$ cat src/rtl/sprite_draw_scheduler.sv
`default_nettype none
// ============================================================================
// Module   : sprite_draw_scheduler
// Purpose  : Pops sprite jobs from a draw queue and issues them round-robin
//            to NUM_LANES render lanes, framing the work between a
//            frame_start pulse and a frame_done pulse.
// Options  : SPRITE_SCHED_STATS_EN builds the per-frame issue counter and
//            the sticky frame-overrun flag; otherwise both outputs read 0.
// Revision : 1.0  initial release
// ============================================================================
module sprite_draw_scheduler #(
  parameter int NUM_LANES = 2
) (
  input  logic                 clock,
  input  logic                 reset,
  input  logic                 frame_start,
  input  logic                 q_empty,
  output logic                 q_dequeue,
  input  logic [7:0]           q_sprite_id,
  input  logic [15:0]          q_sprite_x,
  input  logic [15:0]          q_sprite_y,
  input  logic [7:0]           q_sprite_scale,
  output logic [NUM_LANES-1:0] lane_start,
  input  logic [NUM_LANES-1:0] lane_done,
  output logic [7:0]           job_id,
  output logic [15:0]          job_x,
  output logic [15:0]          job_y,
  output logic [7:0]           job_scale,
  output logic [NUM_LANES-1:0] lane_busy,
  output logic                 frame_active,
  output logic                 frame_done,
  output logic [15:0]          sprites_issued,
  output logic                 frame_overrun
);

  localparam int PTR_W = (NUM_LANES > 1) ? $clog2(NUM_LANES) : 1;
  localparam logic [PTR_W-1:0] LAST_RESET = PTR_W'(NUM_LANES - 1);

  typedef enum logic [1:0] {
    S_IDLE  = 2'd0,
    S_SCAN  = 2'd1,
    S_ISSUE = 2'd2,
    S_DONE  = 2'd3
  } state_t;

  state_t           state;
  state_t           state_next;
  logic [PTR_W-1:0] last_lane;   // lane that received the most recent job
  logic [PTR_W-1:0] sel_lane;    // lane chosen in SCAN, pulsed in ISSUE
  logic [PTR_W-1:0] pick_lane;
  logic             pick_valid;
  logic [PTR_W:0]   cand;        // one extra bit so last+k cannot wrap

  // Round-robin search: first free lane after last_lane, wrapping once.
  always_comb begin
    pick_valid = 1'b0;
    pick_lane  = '0;
    cand       = '0;
    for (int k = 1; k <= NUM_LANES; k++) begin
      cand = {1'b0, last_lane} + (PTR_W + 1)'(k);
      if (cand >= (PTR_W + 1)'(NUM_LANES)) begin
        cand = cand - (PTR_W + 1)'(NUM_LANES);
      end
      if (!pick_valid && !lane_busy[cand[PTR_W-1:0]]) begin
        pick_valid = 1'b1;
        pick_lane  = cand[PTR_W-1:0];
      end
    end
  end

  // Next-state decode and the combinational handshake/pulse outputs.
  always_comb begin
    state_next = state;
    q_dequeue  = 1'b0;
    frame_done = 1'b0;
    lane_start = '0;
    case (state)
      S_IDLE: begin
        if (frame_start) begin
          state_next = S_SCAN;
        end
      end
      S_SCAN: begin
        // Eligibility uses the registered busy flags, so a lane_done seen
        // in this cycle only frees the lane for the next decision.
        if (!q_empty && pick_valid) begin
          q_dequeue  = 1'b1;
          state_next = S_ISSUE;
        end else if (q_empty && (lane_busy == '0)) begin
          state_next = S_DONE;
        end
      end
      S_ISSUE: begin
        lane_start[sel_lane] = 1'b1;
        state_next           = S_SCAN;
      end
      S_DONE: begin
        frame_done = 1'b1;
        state_next = S_IDLE;
      end
      default: begin
        state_next = S_IDLE;
      end
    endcase
  end

  // State register.
  always_ff @(posedge clock) begin
    if (reset) begin
      state <= S_IDLE;
    end else begin
      state <= state_next;
    end
  end

  // Lane busy tracking, frame window, job latch and round-robin pointer.
  always_ff @(posedge clock) begin
    if (reset) begin
      lane_busy    <= '0;
      frame_active <= 1'b0;
      job_id       <= '0;
      job_x        <= '0;
      job_y        <= '0;
      job_scale    <= '0;
      sel_lane     <= '0;
      last_lane    <= LAST_RESET;
    end else begin
      // A lane being issued is never busy, so its own done cannot collide.
      lane_busy <= (lane_busy & ~lane_done) | lane_start;
      if ((state == S_IDLE) && frame_start) begin
        frame_active <= 1'b1;
      end else if (state == S_DONE) begin
        frame_active <= 1'b0;
      end
      if (q_dequeue) begin
        job_id    <= q_sprite_id;
        job_x     <= q_sprite_x;
        job_y     <= q_sprite_y;
        job_scale <= q_sprite_scale;
        sel_lane  <= pick_lane;
      end
      if (state == S_ISSUE) begin
        last_lane <= sel_lane;
      end
    end
  end

`ifdef SPRITE_SCHED_STATS_EN
  logic [15:0] issued_count;
  logic        overrun_flag;

  // Per-frame issue counter (saturating) and sticky overrun flag.
  always_ff @(posedge clock) begin
    if (reset) begin
      issued_count <= '0;
      overrun_flag <= 1'b0;
    end else begin
      if ((state == S_IDLE) && frame_start) begin
        issued_count <= '0;
      end else if ((lane_start != '0) && (issued_count != 16'hFFFF)) begin
        issued_count <= issued_count + 16'd1;
      end
      if (frame_start && (state != S_IDLE)) begin
        overrun_flag <= 1'b1;
      end
    end
  end

  assign sprites_issued = issued_count;
  assign frame_overrun  = overrun_flag;
`else
  assign sprites_issued = 16'd0;
  assign frame_overrun  = 1'b0;
`endif

endmodule
`default_nettype wire

$ cat config.mk
export PLATFORM = asap7
export DESIGN_NAME = sprite_draw_scheduler
export DESIGN_NICKNAME = d
export VERILOG_FILES = /design/src/rtl/sprite_draw_scheduler.sv
export SDC_FILE = /design/constraint.sdc
export NUM_CORES = 1
export LEC_CHECK = 0
export BUFFER_PORTS_ARGS = -buffer_cell BUFx2_ASAP7_75t_R
export CORE_ASPECT_RATIO = 0.8
export CORE_MARGIN = 2
export CORE_UTILIZATION = 30
export CORNER = TC
export CTS_BUF_LIST = BUFx4_ASAP7_75t_R BUFx8_ASAP7_75t_R
export CTS_CLUSTER_DIAMETER = 15
export DETAILED_ROUTE_END_ITERATION = 16
export PLACE_DENSITY = 0.59
export SLEW_MARGIN = 10
export SYNTH_ARGS = -nofsm -noshare
export SYNTH_HDL_FRONTEND = slang
export SYNTH_SLANG_ARGS = --single-unit
export TNS_END_PERCENT = 5
$ cat constraint.sdc
# times in ps, capacitances in fF
create_clock -name clock -period 332 [get_ports clock]
set_clock_uncertainty 20 [all_clocks]
set_input_delay 33.2 -clock clock [delete_from_list [all_inputs] [get_ports clock]]
set_output_delay 33.2 -clock clock [all_outputs]
set_load 2 [all_outputs]
==> impl_metrics.env, run 1 <==
export IMPL_gp_congestion=0.5320
export IMPL_setup_violations=0
export IMPL_via_per_inst=5.647
export IMPL_fillers=562
export IMPL_antenna_left=0
export IMPL_ys_flop_type="DFFHQNx1"
export IMPL_ys_seq_elements=55
export IMPL_dp_hpwl_um=641.2
export IMPL_max_freq_ghz=3.147
export IMPL_yosysSeqAreaShare_pct=47.41
export IMPL_crit_type="register to output port"
export IMPL_rsz0062_at_grt="no"
export IMPL_row_count=34
export IMPL_avgSynthCellArea_um2=0.1272
export IMPL_internal_power_w=0.0003065
export IMPL_dpl_instance_area_um2=41.70
export IMPL_yosys_area_top_type="DFFHQNx1"
export IMPL_clockBufferDepth=2
export IMPL_initial_utilization_pct=31.30
export IMPL_grt_pass1_wl_um=1273
export IMPL_required_ps=279
export IMPL_final_cell_count_no_fill=448
export IMPL_chipHeight_um=13.50
export IMPL_finalCritPeriodShare_pct=95.71
export IMPL_pwr_share_comb_pct=19.1
export IMPL_drc=0
export IMPL_numCtsBuffers=5
export IMPL_die_area_um2=214.2
export IMPL_drv_slew=0
export IMPL_hold_violations=0
export IMPL_via_count=2530
export IMPL_hold_path_class="input pin to register"
export IMPL_setup_ws_ps=14.25
export IMPL_ios=126
export IMPL_fp_coreArea_um2=108.1
export IMPL_syn_inst=266
export IMPL_yosysTopAreaCellShare_pct=47.41
export IMPL_seqPwrFrac_pct=53.4
export IMPL_cts_root_buf="BUFx4"
export IMPL_synthArstFlopShare_pct=0
export IMPL_syn_to_final_growth_pct=28.75
export IMPL_drv_cap=0
export IMPL_timing_slew_headroom_pct=78.18
export IMPL_irDropWorstVdd_mv=2.314
export IMPL_p_leak_nw=43.04
export IMPL_ys_warn_count=1
export IMPL_clkSinkCount=55
export IMPL_period_needed_ps=317.7
export IMPL_grt_ovfl_total=0
export IMPL_slowest_stage="DFFHQNx1"
export IMPL_grt_max_degree=51
export IMPL_grt_usage_pct=4.742
export IMPL_crit_fanout=25
export IMPL_max_slew_worst_pin_slew_ps=69.83
export IMPL_status="complete, no violations"
export IMPL_first_pass_iters=3
export IMPL_drive_above_1_share_pct=62.37
export IMPL_first_iter_violations=76
export IMPL_yosysMostFrequentCell="INVx1"
export IMPL_clk_pin_slew_ps=29
export IMPL_synth_area_um2=33.83
export IMPL_power_switching_share_pct=24.84
export IMPL_die_width_um=15.87
export IMPL_routed_wl_um=860
export IMPL_p_sw_w=0.0001013
export IMPL_pre_cts_ws_ps=51.55
export IMPL_num_nets_final=433
export IMPL_critPathMaxStageDelay_ps=70
export IMPL_cts_tree="done"
export IMPL_yosys_top_cells_area="DFFHQNx1, OA211x2, OR2x2"
export IMPL_power_density_mw_per_mm2=9364
export IMPL_synthDistinctLibCells=21
export IMPL_crit_path_start_kind="register"
export IMPL_worst_ep_arrival_time_ps=265
export IMPL_path_cells="NOR2x1, OR4x2, INVx8, BUFx2"
export IMPL_fin_tns_setup_ps=0
export IMPL_grt_pass1_vias=2487
export IMPL_io_buffers=108
export IMPL_cts_htree_levels=2
export IMPL_critPathCaptureType="output port"
export IMPL_routedWlPerCell_um=1.920
export IMPL_stdcell_area_um2=43.55
export IMPL_insertion_delay_ps=59
export IMPL_antenna_cells=0
export IMPL_netlist_top_cells_count="INVx1, DFFHQNx1, OA211x2, OR2x2, BUFx2"
export IMPL_clkPwrFrac_pct=27.5
export IMPL_dp_cells=429
[repair_timing]
item / CTS / global route
cloned: 0 / 1
setup buffers: 1 / 1
endpoints found under the hold margin: 6 / 0
hold buffers: 8 / 0
setup endpoints to repair: 1 / 1
gates resized for setup: 2 / 0
pin swaps: 0 / 1
[logic make-up (layout without fill, tap and decap cells)]
group	after synthesis	after routing	share of synthesized area [%]
simple gates	60	60	15.65
flops	55	55	47.41
other cells	1	17	0.1293
buf+inv	91	189	16.90
fa+ha+maj	1	1	0.3879
compound gates	58	58	19.53
[state kept, by name (all words and copies together), names as in the netlist]
name / cells
job_id: 8
job_scale: 8
lane_busy: 2
last_lane: 1
sel_lane: 1
frame_active: 1
job_x: 16
job_y: 16
state: 2
[power groups by stage]
stage	Combinational [W]	Sequential, W	Clock (W)
2_1_floorplan	0.0000554	0.000226	0
3_3_place_gp	0.0000763	0.000226	0
3_5_place_dp	0.0000765	0.000226	0
4_1_cts	0.0000785	0.000218	0.000115
5_1_grt	0.0000832	0.000218	0.000122
6_report	0.0000779	0.000218	0.000112
[metrics by stage]
step | total power, W | utilization [%] | hold WS, ps
3_5_place_dp | 0.0003028 | 38.59 | 31.67
6_report | 0.0004078 | 40.30 | 5.128
5_1_grt | 0.0004232 | 40.30 | 0.6615
4_1_cts | 0.0004115 | 40.14 | 2.663
3_3_place_gp | 0.0003027 | 38.59 | 31.89
2_1_floorplan | 0.0002813 | - | 10.37
[worst paths after layout]
check,startpoint,to,slack [ps],cells past startpoint
max reg2reg,lane_busy[0]$_SDFF_PP0_,job_y[10]$_SDFFE_PP0P_,36,5
min,q_sprite_x[0],job_x[0]$_SDFFE_PP0P_,5,3
min reg2reg,last_lane$_SDFFE_PP1P_,last_lane$_SDFFE_PP1P_,48,2
max,lane_busy[0]$_SDFF_PP0_,q_dequeue,14,4
[critical path: cells and delay by family (launching register included)]
family,cells,cell delay (ps)
simple gates,2,80
flops,1,70
buf+inv,2,52
[layer usage]
layer / track usage, % / wire [um] / vias up
M1: - / - / 1031
M2: 9.624 / 320 / 1237
M3: 7.794 / 333 / 183
M4: 3.974 / 135 / 79
M5: 2.288 / 70 / 0
M6: 0 / 0 / 0
M7: 0 / 0 / -
[cell usage in the layout, fill, tap and decap left out]
master      n
AND3x1      4
DFFHQNx1   55
OAI21x1     1
BUFx2     116
AND2x2      1
BUFx8       2
AO21x1      3
BUFx4       6
INVx3       1
NOR2x1      5
OR3x1       1
OR4x2       1
OR2x2      47
MAJx2       1
OA21x2      5
INVx4       1
OA211x2    49
TIELOx1    17
BUFx3       5
INVx1      56
INVx8       1
AND4x1      1
BUFx6f      1
[final cells by class]
type	count	area, um2	area share, %
Clock buffer	8	0.9623	2.210
Inverter	58	2.668	6.127
Multi-Input combinational cell	119	12.03	27.62
Sequential cell	55	16.04	36.83
Tap cell	68	1.983	4.553
Tie cell	17	0.7436	1.707
Timing Repair Buffer	122	9.040	20.76
Timing Repair inverter	1	0.08748	0.2009
(Power assumes the default switching activity.)
==> inputs of run 2 (changes only) <==
--- a/config.mk
+++ b/config.mk
@@ -13,6 +13,7 @@
 export CTS_BUF_LIST = BUFx4_ASAP7_75t_R BUFx8_ASAP7_75t_R
 export CTS_CLUSTER_DIAMETER = 15
 export DETAILED_ROUTE_END_ITERATION = 16
+export MAX_ROUTING_LAYER = M5
 export PLACE_DENSITY = 0.59
 export SLEW_MARGIN = 10
 export SYNTH_ARGS = -nofsm -noshare
==> constraint.sdc (replaced) <==
# times in ps, capacitances in fF
create_clock -name clock -period 332 [get_ports clock]
set_clock_uncertainty 20 [all_clocks]
set_input_delay 0 -clock clock [delete_from_list [all_inputs] [get_ports clock]]
set_output_delay 0 -clock clock [all_outputs]
set_load 2 [all_outputs]
==> run 2 against run 1 <==
Against the previous run: count of clock-buffer cells in the layout shrank 2; combinational power up 27%; non-clock buffer count up 106; setup slack better by 2.7 ps; cell area increased by 17%; die area stayed put; largest power group unchanged.
==> impl_metrics.env, run 2 (synthesis results as in run 1) <==
export IMPL_clockBufferDepth=2
export IMPL_die_area_um2=214.2
export IMPL_status="complete, no violations"
export IMPL_critPathCaptureType="output port"
export IMPL_cts_htree_levels=2
export IMPL_timing_slew_headroom_pct=66.83
export IMPL_antenna_left=0
export IMPL_hold_violations=0
export IMPL_grt_ovfl_total=0
export IMPL_drc=0
export IMPL_dp_cells=429
export IMPL_reg_top3="job_x x16, job_y x16"
export IMPL_syn_to_final_growth_pct=50.52
export IMPL_via_count=3044
export IMPL_worst_ep_arrival_time_ps=295
export IMPL_setup_ws_ps=16.98
export IMPL_final_cell_count_no_fill=553
export IMPL_routed_wl_um=936
export IMPL_grt_pass1_vias=2958
export IMPL_route_m4_wl_um=127
export IMPL_worstHoldStart="q_sprite_id[7]"
export IMPL_utilization_pct=47.11
export IMPL_grt_pass1_wl_um=1426
export IMPL_numCtsBuffers=5
export IMPL_die_width_um=15.87
export IMPL_irDropWorstVdd_mv=1.882
export IMPL_drv_slew=0
export IMPL_max_freq_ghz=3.174
export IMPL_max_slew_worst_pin_slew_ps=106.1
export IMPL_drv_cap=0
export IMPL_power_density_mw_per_mm2=8213
export IMPL_grt_usage_pct=6.830
export IMPL_crit_type="register to output port"
export IMPL_dp_hpwl_um=642.2
export IMPL_period_needed_ps=315.0
export IMPL_final_common_cell="BUFx2"
export IMPL_dpl_instance_area_um2=41.64
export IMPL_via_per_inst=5.505
export IMPL_wl_m2_um=343
export IMPL_worstReg2RegEnd="job_x[5]$_SDFFE_PP0P_"
export IMPL_hold_path_class="input pin to register"
export IMPL_required_ps=312
export IMPL_clk_pin_slew_ps=31
export IMPL_crit_path_start_kind="register"
export IMPL_ios=126
export IMPL_crit_start="lane_busy[1]$_SDFF_PP0_"
export IMPL_path_cells="NOR2x1, OR4x2, INVx5, BUFx2"
export IMPL_crit_fanout=50
export IMPL_dr_wl_m3_um=371
export IMPL_busiest_layer="M2"
export IMPL_slowest_stage="DFFHQNx1"
export IMPL_grt_use_m3_pct=9.094
export IMPL_pre_cts_ws_ps=42.21
export IMPL_first_iter_violations=53
export IMPL_grt_m2_usage_pct=10.49
export IMPL_fin_tns_setup_ps=0
export IMPL_clkSinkCount=55
export IMPL_first_pass_iters=4
export IMPL_num_nets_final=538
export IMPL_finalCritPeriodShare_pct=94.89
export IMPL_gp_congestion=0.5721
export IMPL_insertion_delay_ps=59
export IMPL_routedWlPerCell_um=1.693
export IMPL_layout_common_cells="BUFx2, INVx1, DFFHQNx1"
export IMPL_rsz0062_at_grt="no"
export IMPL_setup_violations=0
export IMPL_cts_tree="done"
export IMPL_stdcell_area_um2=50.91
export IMPL_use_m4_pct=3.528
export IMPL_initial_utilization_pct=31.30
export IMPL_r2r_start="lane_busy[1]$_SDFF_PP0_"
export IMPL_fp_coreArea_um2=108.1
export IMPL_r2r_slack_ps=36
export IMPL_reg2reg_depth=5
export IMPL_antenna_cells=0
export IMPL_cts_root_buf="BUFx4"
export IMPL_io_buffers=108
export IMPL_row_count=34
export IMPL_drive_above_1_share_pct=70.52
export IMPL_grt_max_degree=52
export IMPL_p_leak_nw=49.60
export IMPL_critPathMaxStageDelay_ps=71
export IMPL_min_path_cells=5
export IMPL_holdPathEnd="job_id[7]$_SDFFE_PP0P_"
export IMPL_chipHeight_um=13.50
export IMPL_postCtsSetupBuffers=0
## run 2: changes by cell type in the layout (fill, tap and decap cells not counted), sizes merged
cell,delta
BUF,+104
INV,+1
## run 2: layout make-up
cell class | instances | area (um2)
tap | 68 | 1.983
fill | 535 | 57.15
sequential | 55 | 16.04
clock buffer | 6 | 0.6853
tie | 17 | 0.7436
timing repair buffer | 228 | 16.68
clock inverter | 2 | 0.1312
multi-input combinational | 119 | 12.03
inverter | 58 | 2.624
## run 2: timing repair
action	4_1_cts	5_1_grt
hold endpoints to repair	55	7
resized for setup	0	0
hold buffers	101	15
## run 2: worst max path at each step
stage	to	slack (ps)	cells past startpoint
after global routing	q_dequeue	6	4
after detailed placement	job_x[8]$_SDFFE_PP0P_	42	5
after floorplan	job_scale[1]$_SDFFE_PP0P_	71	6
after CTS	q_dequeue	15	4
final	q_dequeue	17	4
after global placement	job_scale[7]$_SDFFE_PP0P_	45	5
## run 2: stage by stage
step / hold slack [ps] / total power (W)
after global placement: -1.756 / 0.0003025
after detailed placement: -1.925 / 0.0003027
after floorplan: -22.83 / 0.0002813
after CTS: -41.26 / 0.0004192
final: 2.924 / 0.0004182
after global routing: 0.6002 / 0.0004331
## run 2: layer usage
layer  share of wire [%]  up-vias
M1                     -     1241
M2                    37     1522
M3                    40      204
M4                    14       77
M5                   9.9        0
M6                     0        0
M7                     0        -
## run 2: critical path, delay by kind of cell (launching register included)
family	cells	cell delay (ps)
flip-flops	1	71
buffers and inverters	2	74
AND/OR/NAND/NOR	2	84
## run 2: where the power goes
| part | switching [W] | internal (W) |
|---|---|---|
| Clock | 0.0000619 | 0.0000397 |
| Combinational | 0.0000431 | 0.0000557 |
| Sequential | 0.00000442 | 0.000213 |
| Total | 0.000109 | 0.000309 |
==> inputs of run 3 (changes only) <==
--- a/config.mk
+++ b/config.mk
@@ -14,7 +14,7 @@
 export CTS_CLUSTER_DIAMETER = 15
 export DETAILED_ROUTE_END_ITERATION = 16
 export MAX_ROUTING_LAYER = M5
-export PLACE_DENSITY = 0.59
+export PLACE_DENSITY = 0.64
 export SLEW_MARGIN = 10
 export SYNTH_ARGS = -nofsm -noshare
 export SYNTH_HDL_FRONTEND = slang
==> constraint.sdc (replaced) <==
# times in ps, capacitances in fF
create_clock -name clock -period 300 [get_ports clock]
set_clock_uncertainty 20 [all_clocks]
set_input_delay 0 -clock clock [delete_from_list [all_inputs] [get_ports clock]]
set_output_delay 0 -clock clock [all_outputs]
set_load 2 [all_outputs]
==> run 3 against run 2 <==
Against the previous run: die area did not move; cell area rose by 1.6%; count of clock-buffer cells in the layout rose by 1; via count fell by 2.1%; combinational power rose by 14%; largest cell class unchanged.
==> impl_metrics.env, run 3 (synthesis results as in run 1) <==
export IMPL_crit_fanout=18
export IMPL_initial_utilization_pct=31.30
export IMPL_setup_violations=0
export IMPL_drv_cap=0
export IMPL_crit_type="register to register"
export IMPL_num_nets_final=545
export IMPL_clockBufferDepth=2
export IMPL_drive_above_1_share_pct=70.93
export IMPL_row_count=34
export IMPL_antenna_cells=0
export IMPL_drc=0
export IMPL_top_layer="M5"
export IMPL_dr_wl_m3_um=402
export IMPL_critPathCaptureType="register"
export IMPL_grt_ovfl_total=0
export IMPL_gp_congestion=0.5770
export IMPL_chipHeight_um=13.50
export IMPL_critPathMaxStageDelay_ps=65
export IMPL_timing_slew_headroom_pct=59.20
export IMPL_stdcell_area_um2=51.72
export IMPL_dpl_instance_area_um2=42.11
export IMPL_worst_ep_arrival_time_ps=316
export IMPL_insertion_delay_ps=59
export IMPL_wl_m2_um=331
export IMPL_first_iter_violations=78
export IMPL_fp_coreArea_um2=108.1
export IMPL_crit_top_cell="BUFx6f"
export IMPL_drv_slew=0
export IMPL_die_width_um=15.87
export IMPL_irDropWorstVdd_mv=1.997
export IMPL_status="complete, no violations"
export IMPL_required_ps=336
export IMPL_final_common_cell="BUFx2"
export IMPL_via_count=2979
export IMPL_max_slew_worst_pin_slew_ps=130.6
export IMPL_min_path_cells=5
export IMPL_dp_cells=433
export IMPL_cts_root_buf="BUFx4"
export IMPL_reg2reg_depth=6
export IMPL_antenna_left=0
export IMPL_p_leak_nw=51.39
export IMPL_hold_violations=0
export IMPL_routedWlPerCell_um=1.684
export IMPL_power_density_mw_per_mm2=8936
export IMPL_fin_tns_setup_ps=0
export IMPL_rsz0062_at_grt="no"
export IMPL_fillers=549
export IMPL_period_needed_ps=280.6
export IMPL_via_per_inst=5.320
export IMPL_grt_pass1_vias=2991
export IMPL_grt_max_degree=26
export IMPL_clk_pin_slew_ps=29
export IMPL_path_cells="INVx3, OR4x2, BUFx6f, BUFx6f, OR2x2, OA211x2"
export IMPL_routed_wl_um=943
export IMPL_cts_tree="done"
export IMPL_io_buffers=108
export IMPL_final_cell_count_no_fill=560
export IMPL_clkSinkCount=55
export IMPL_first_pass_iters=3
export IMPL_route_m4_wl_um=119
export IMPL_numCtsBuffers=5
export IMPL_cts_htree_levels=2
export IMPL_die_area_um2=214.2
export IMPL_max_freq_ghz=3.564
export IMPL_regArea_um2=16.04
export IMPL_layout_common_cells="BUFx2, INVx1, DFFHQNx1"
export IMPL_grt_usage_pct=6.954
export IMPL_reg_top3="job_x x16, job_y x16"
export IMPL_finalCritPeriodShare_pct=93.53
export IMPL_slowest_stage="DFFHQNx1"
export IMPL_dp_hpwl_um=677.9
export IMPL_multiInputGateArea_um2=12.03
export IMPL_grt_pass1_wl_um=1445
export IMPL_crit_path_start_kind="register"
export IMPL_hold_path_class="input pin to register"
export IMPL_syn_to_final_growth_pct=52.89
export IMPL_ios=126
==> run 3: final cells by class <==
class / instances / area share [%]
Timing Repair Buffer: 234 / 33.63
Sequential cell: 55 / 31.01
Multi-Input combinational cell: 119 / 23.26
Inverter: 58 / 5.159
Tap cell: 68 / 3.834
Tie cell: 17 / 1.438
Clock buffer: 7 / 1.381
Timing Repair inverter: 1 / 0.1692
Clock inverter: 1 / 0.1128
==> run 3: metrics by stage <==
stage	hold WS (ps)	power, W	utilization [%]	setup slack [ps]
5_1_grt	2.117	0.0004779	47.85	13.90
2_1_floorplan	-22.83	0.0003113	-	38.51
6_report	3.568	0.0004621	47.85	19.40
3_3_place_gp	-0.7156	0.0003363	38.96	21.16
3_5_place_dp	-0.8398	0.0003368	38.96	18.45
4_1_cts	-40.56	0.0004633	46.98	23.61
==> run 3: what timing repair did <==
item / CTS / global route
setup endpoints to repair: 1 / 0
setup buffers: 3 / 0
hold endpoints to repair: 54 / 6
hold buffers: 102 / 13
resized for setup: 2 / 0
==> run 3: metal layers <==
layer	global-route usage (%)	up-vias
M7	-	-
M3	9.864	191
M5	3.076	0
M6	-	0
M2	10.11	1453
M4	3.361	80
M1	-	1255
==> run 3: path summary, 6_finish.rpt <==
kind | slack, ps | endpoint | startpoint
worst max-delay path | 19 | job_scale[5]$_SDFFE_PP0P_ | state[1]$_SDFFE_PP0P_
worst min-delay path | 4 | job_id[0]$_SDFFE_PP0P_ | q_sprite_id[0]
worst max register to register | 19 | job_scale[5]$_SDFFE_PP0P_ | state[1]$_SDFFE_PP0P_
worst min register to register | 48 | last_lane$_SDFFE_PP1P_ | last_lane$_SDFFE_PP1P_
==> run 3: power by group <==
| group | leakage, nW | switching (W) | total, W | internal, W |
|---|---|---|---|---|
| clock | 0.887 | 0.0000655 | 0.000109 | 0.0000431 |
| sequential | 12.2 | 0.00000433 | 0.000240 | 0.000236 |
| combinational | 38.3 | 0.0000489 | 0.000113 | 0.0000642 |
| total | 51.4 | 0.000119 | 0.000462 | 0.000343 |
==> run 3: worst max-delay path, delay by kind of cell, from the launching register on <==
| kind | cells | cell delay [ps] |
|---|---|---|
| AND/OR/NAND/NOR | 2 | 89 |
| flip-flops | 1 | 65 |
| AO/OA/AOI/OAI | 1 | 34 |
| buffers and inverters | 3 | 62 |
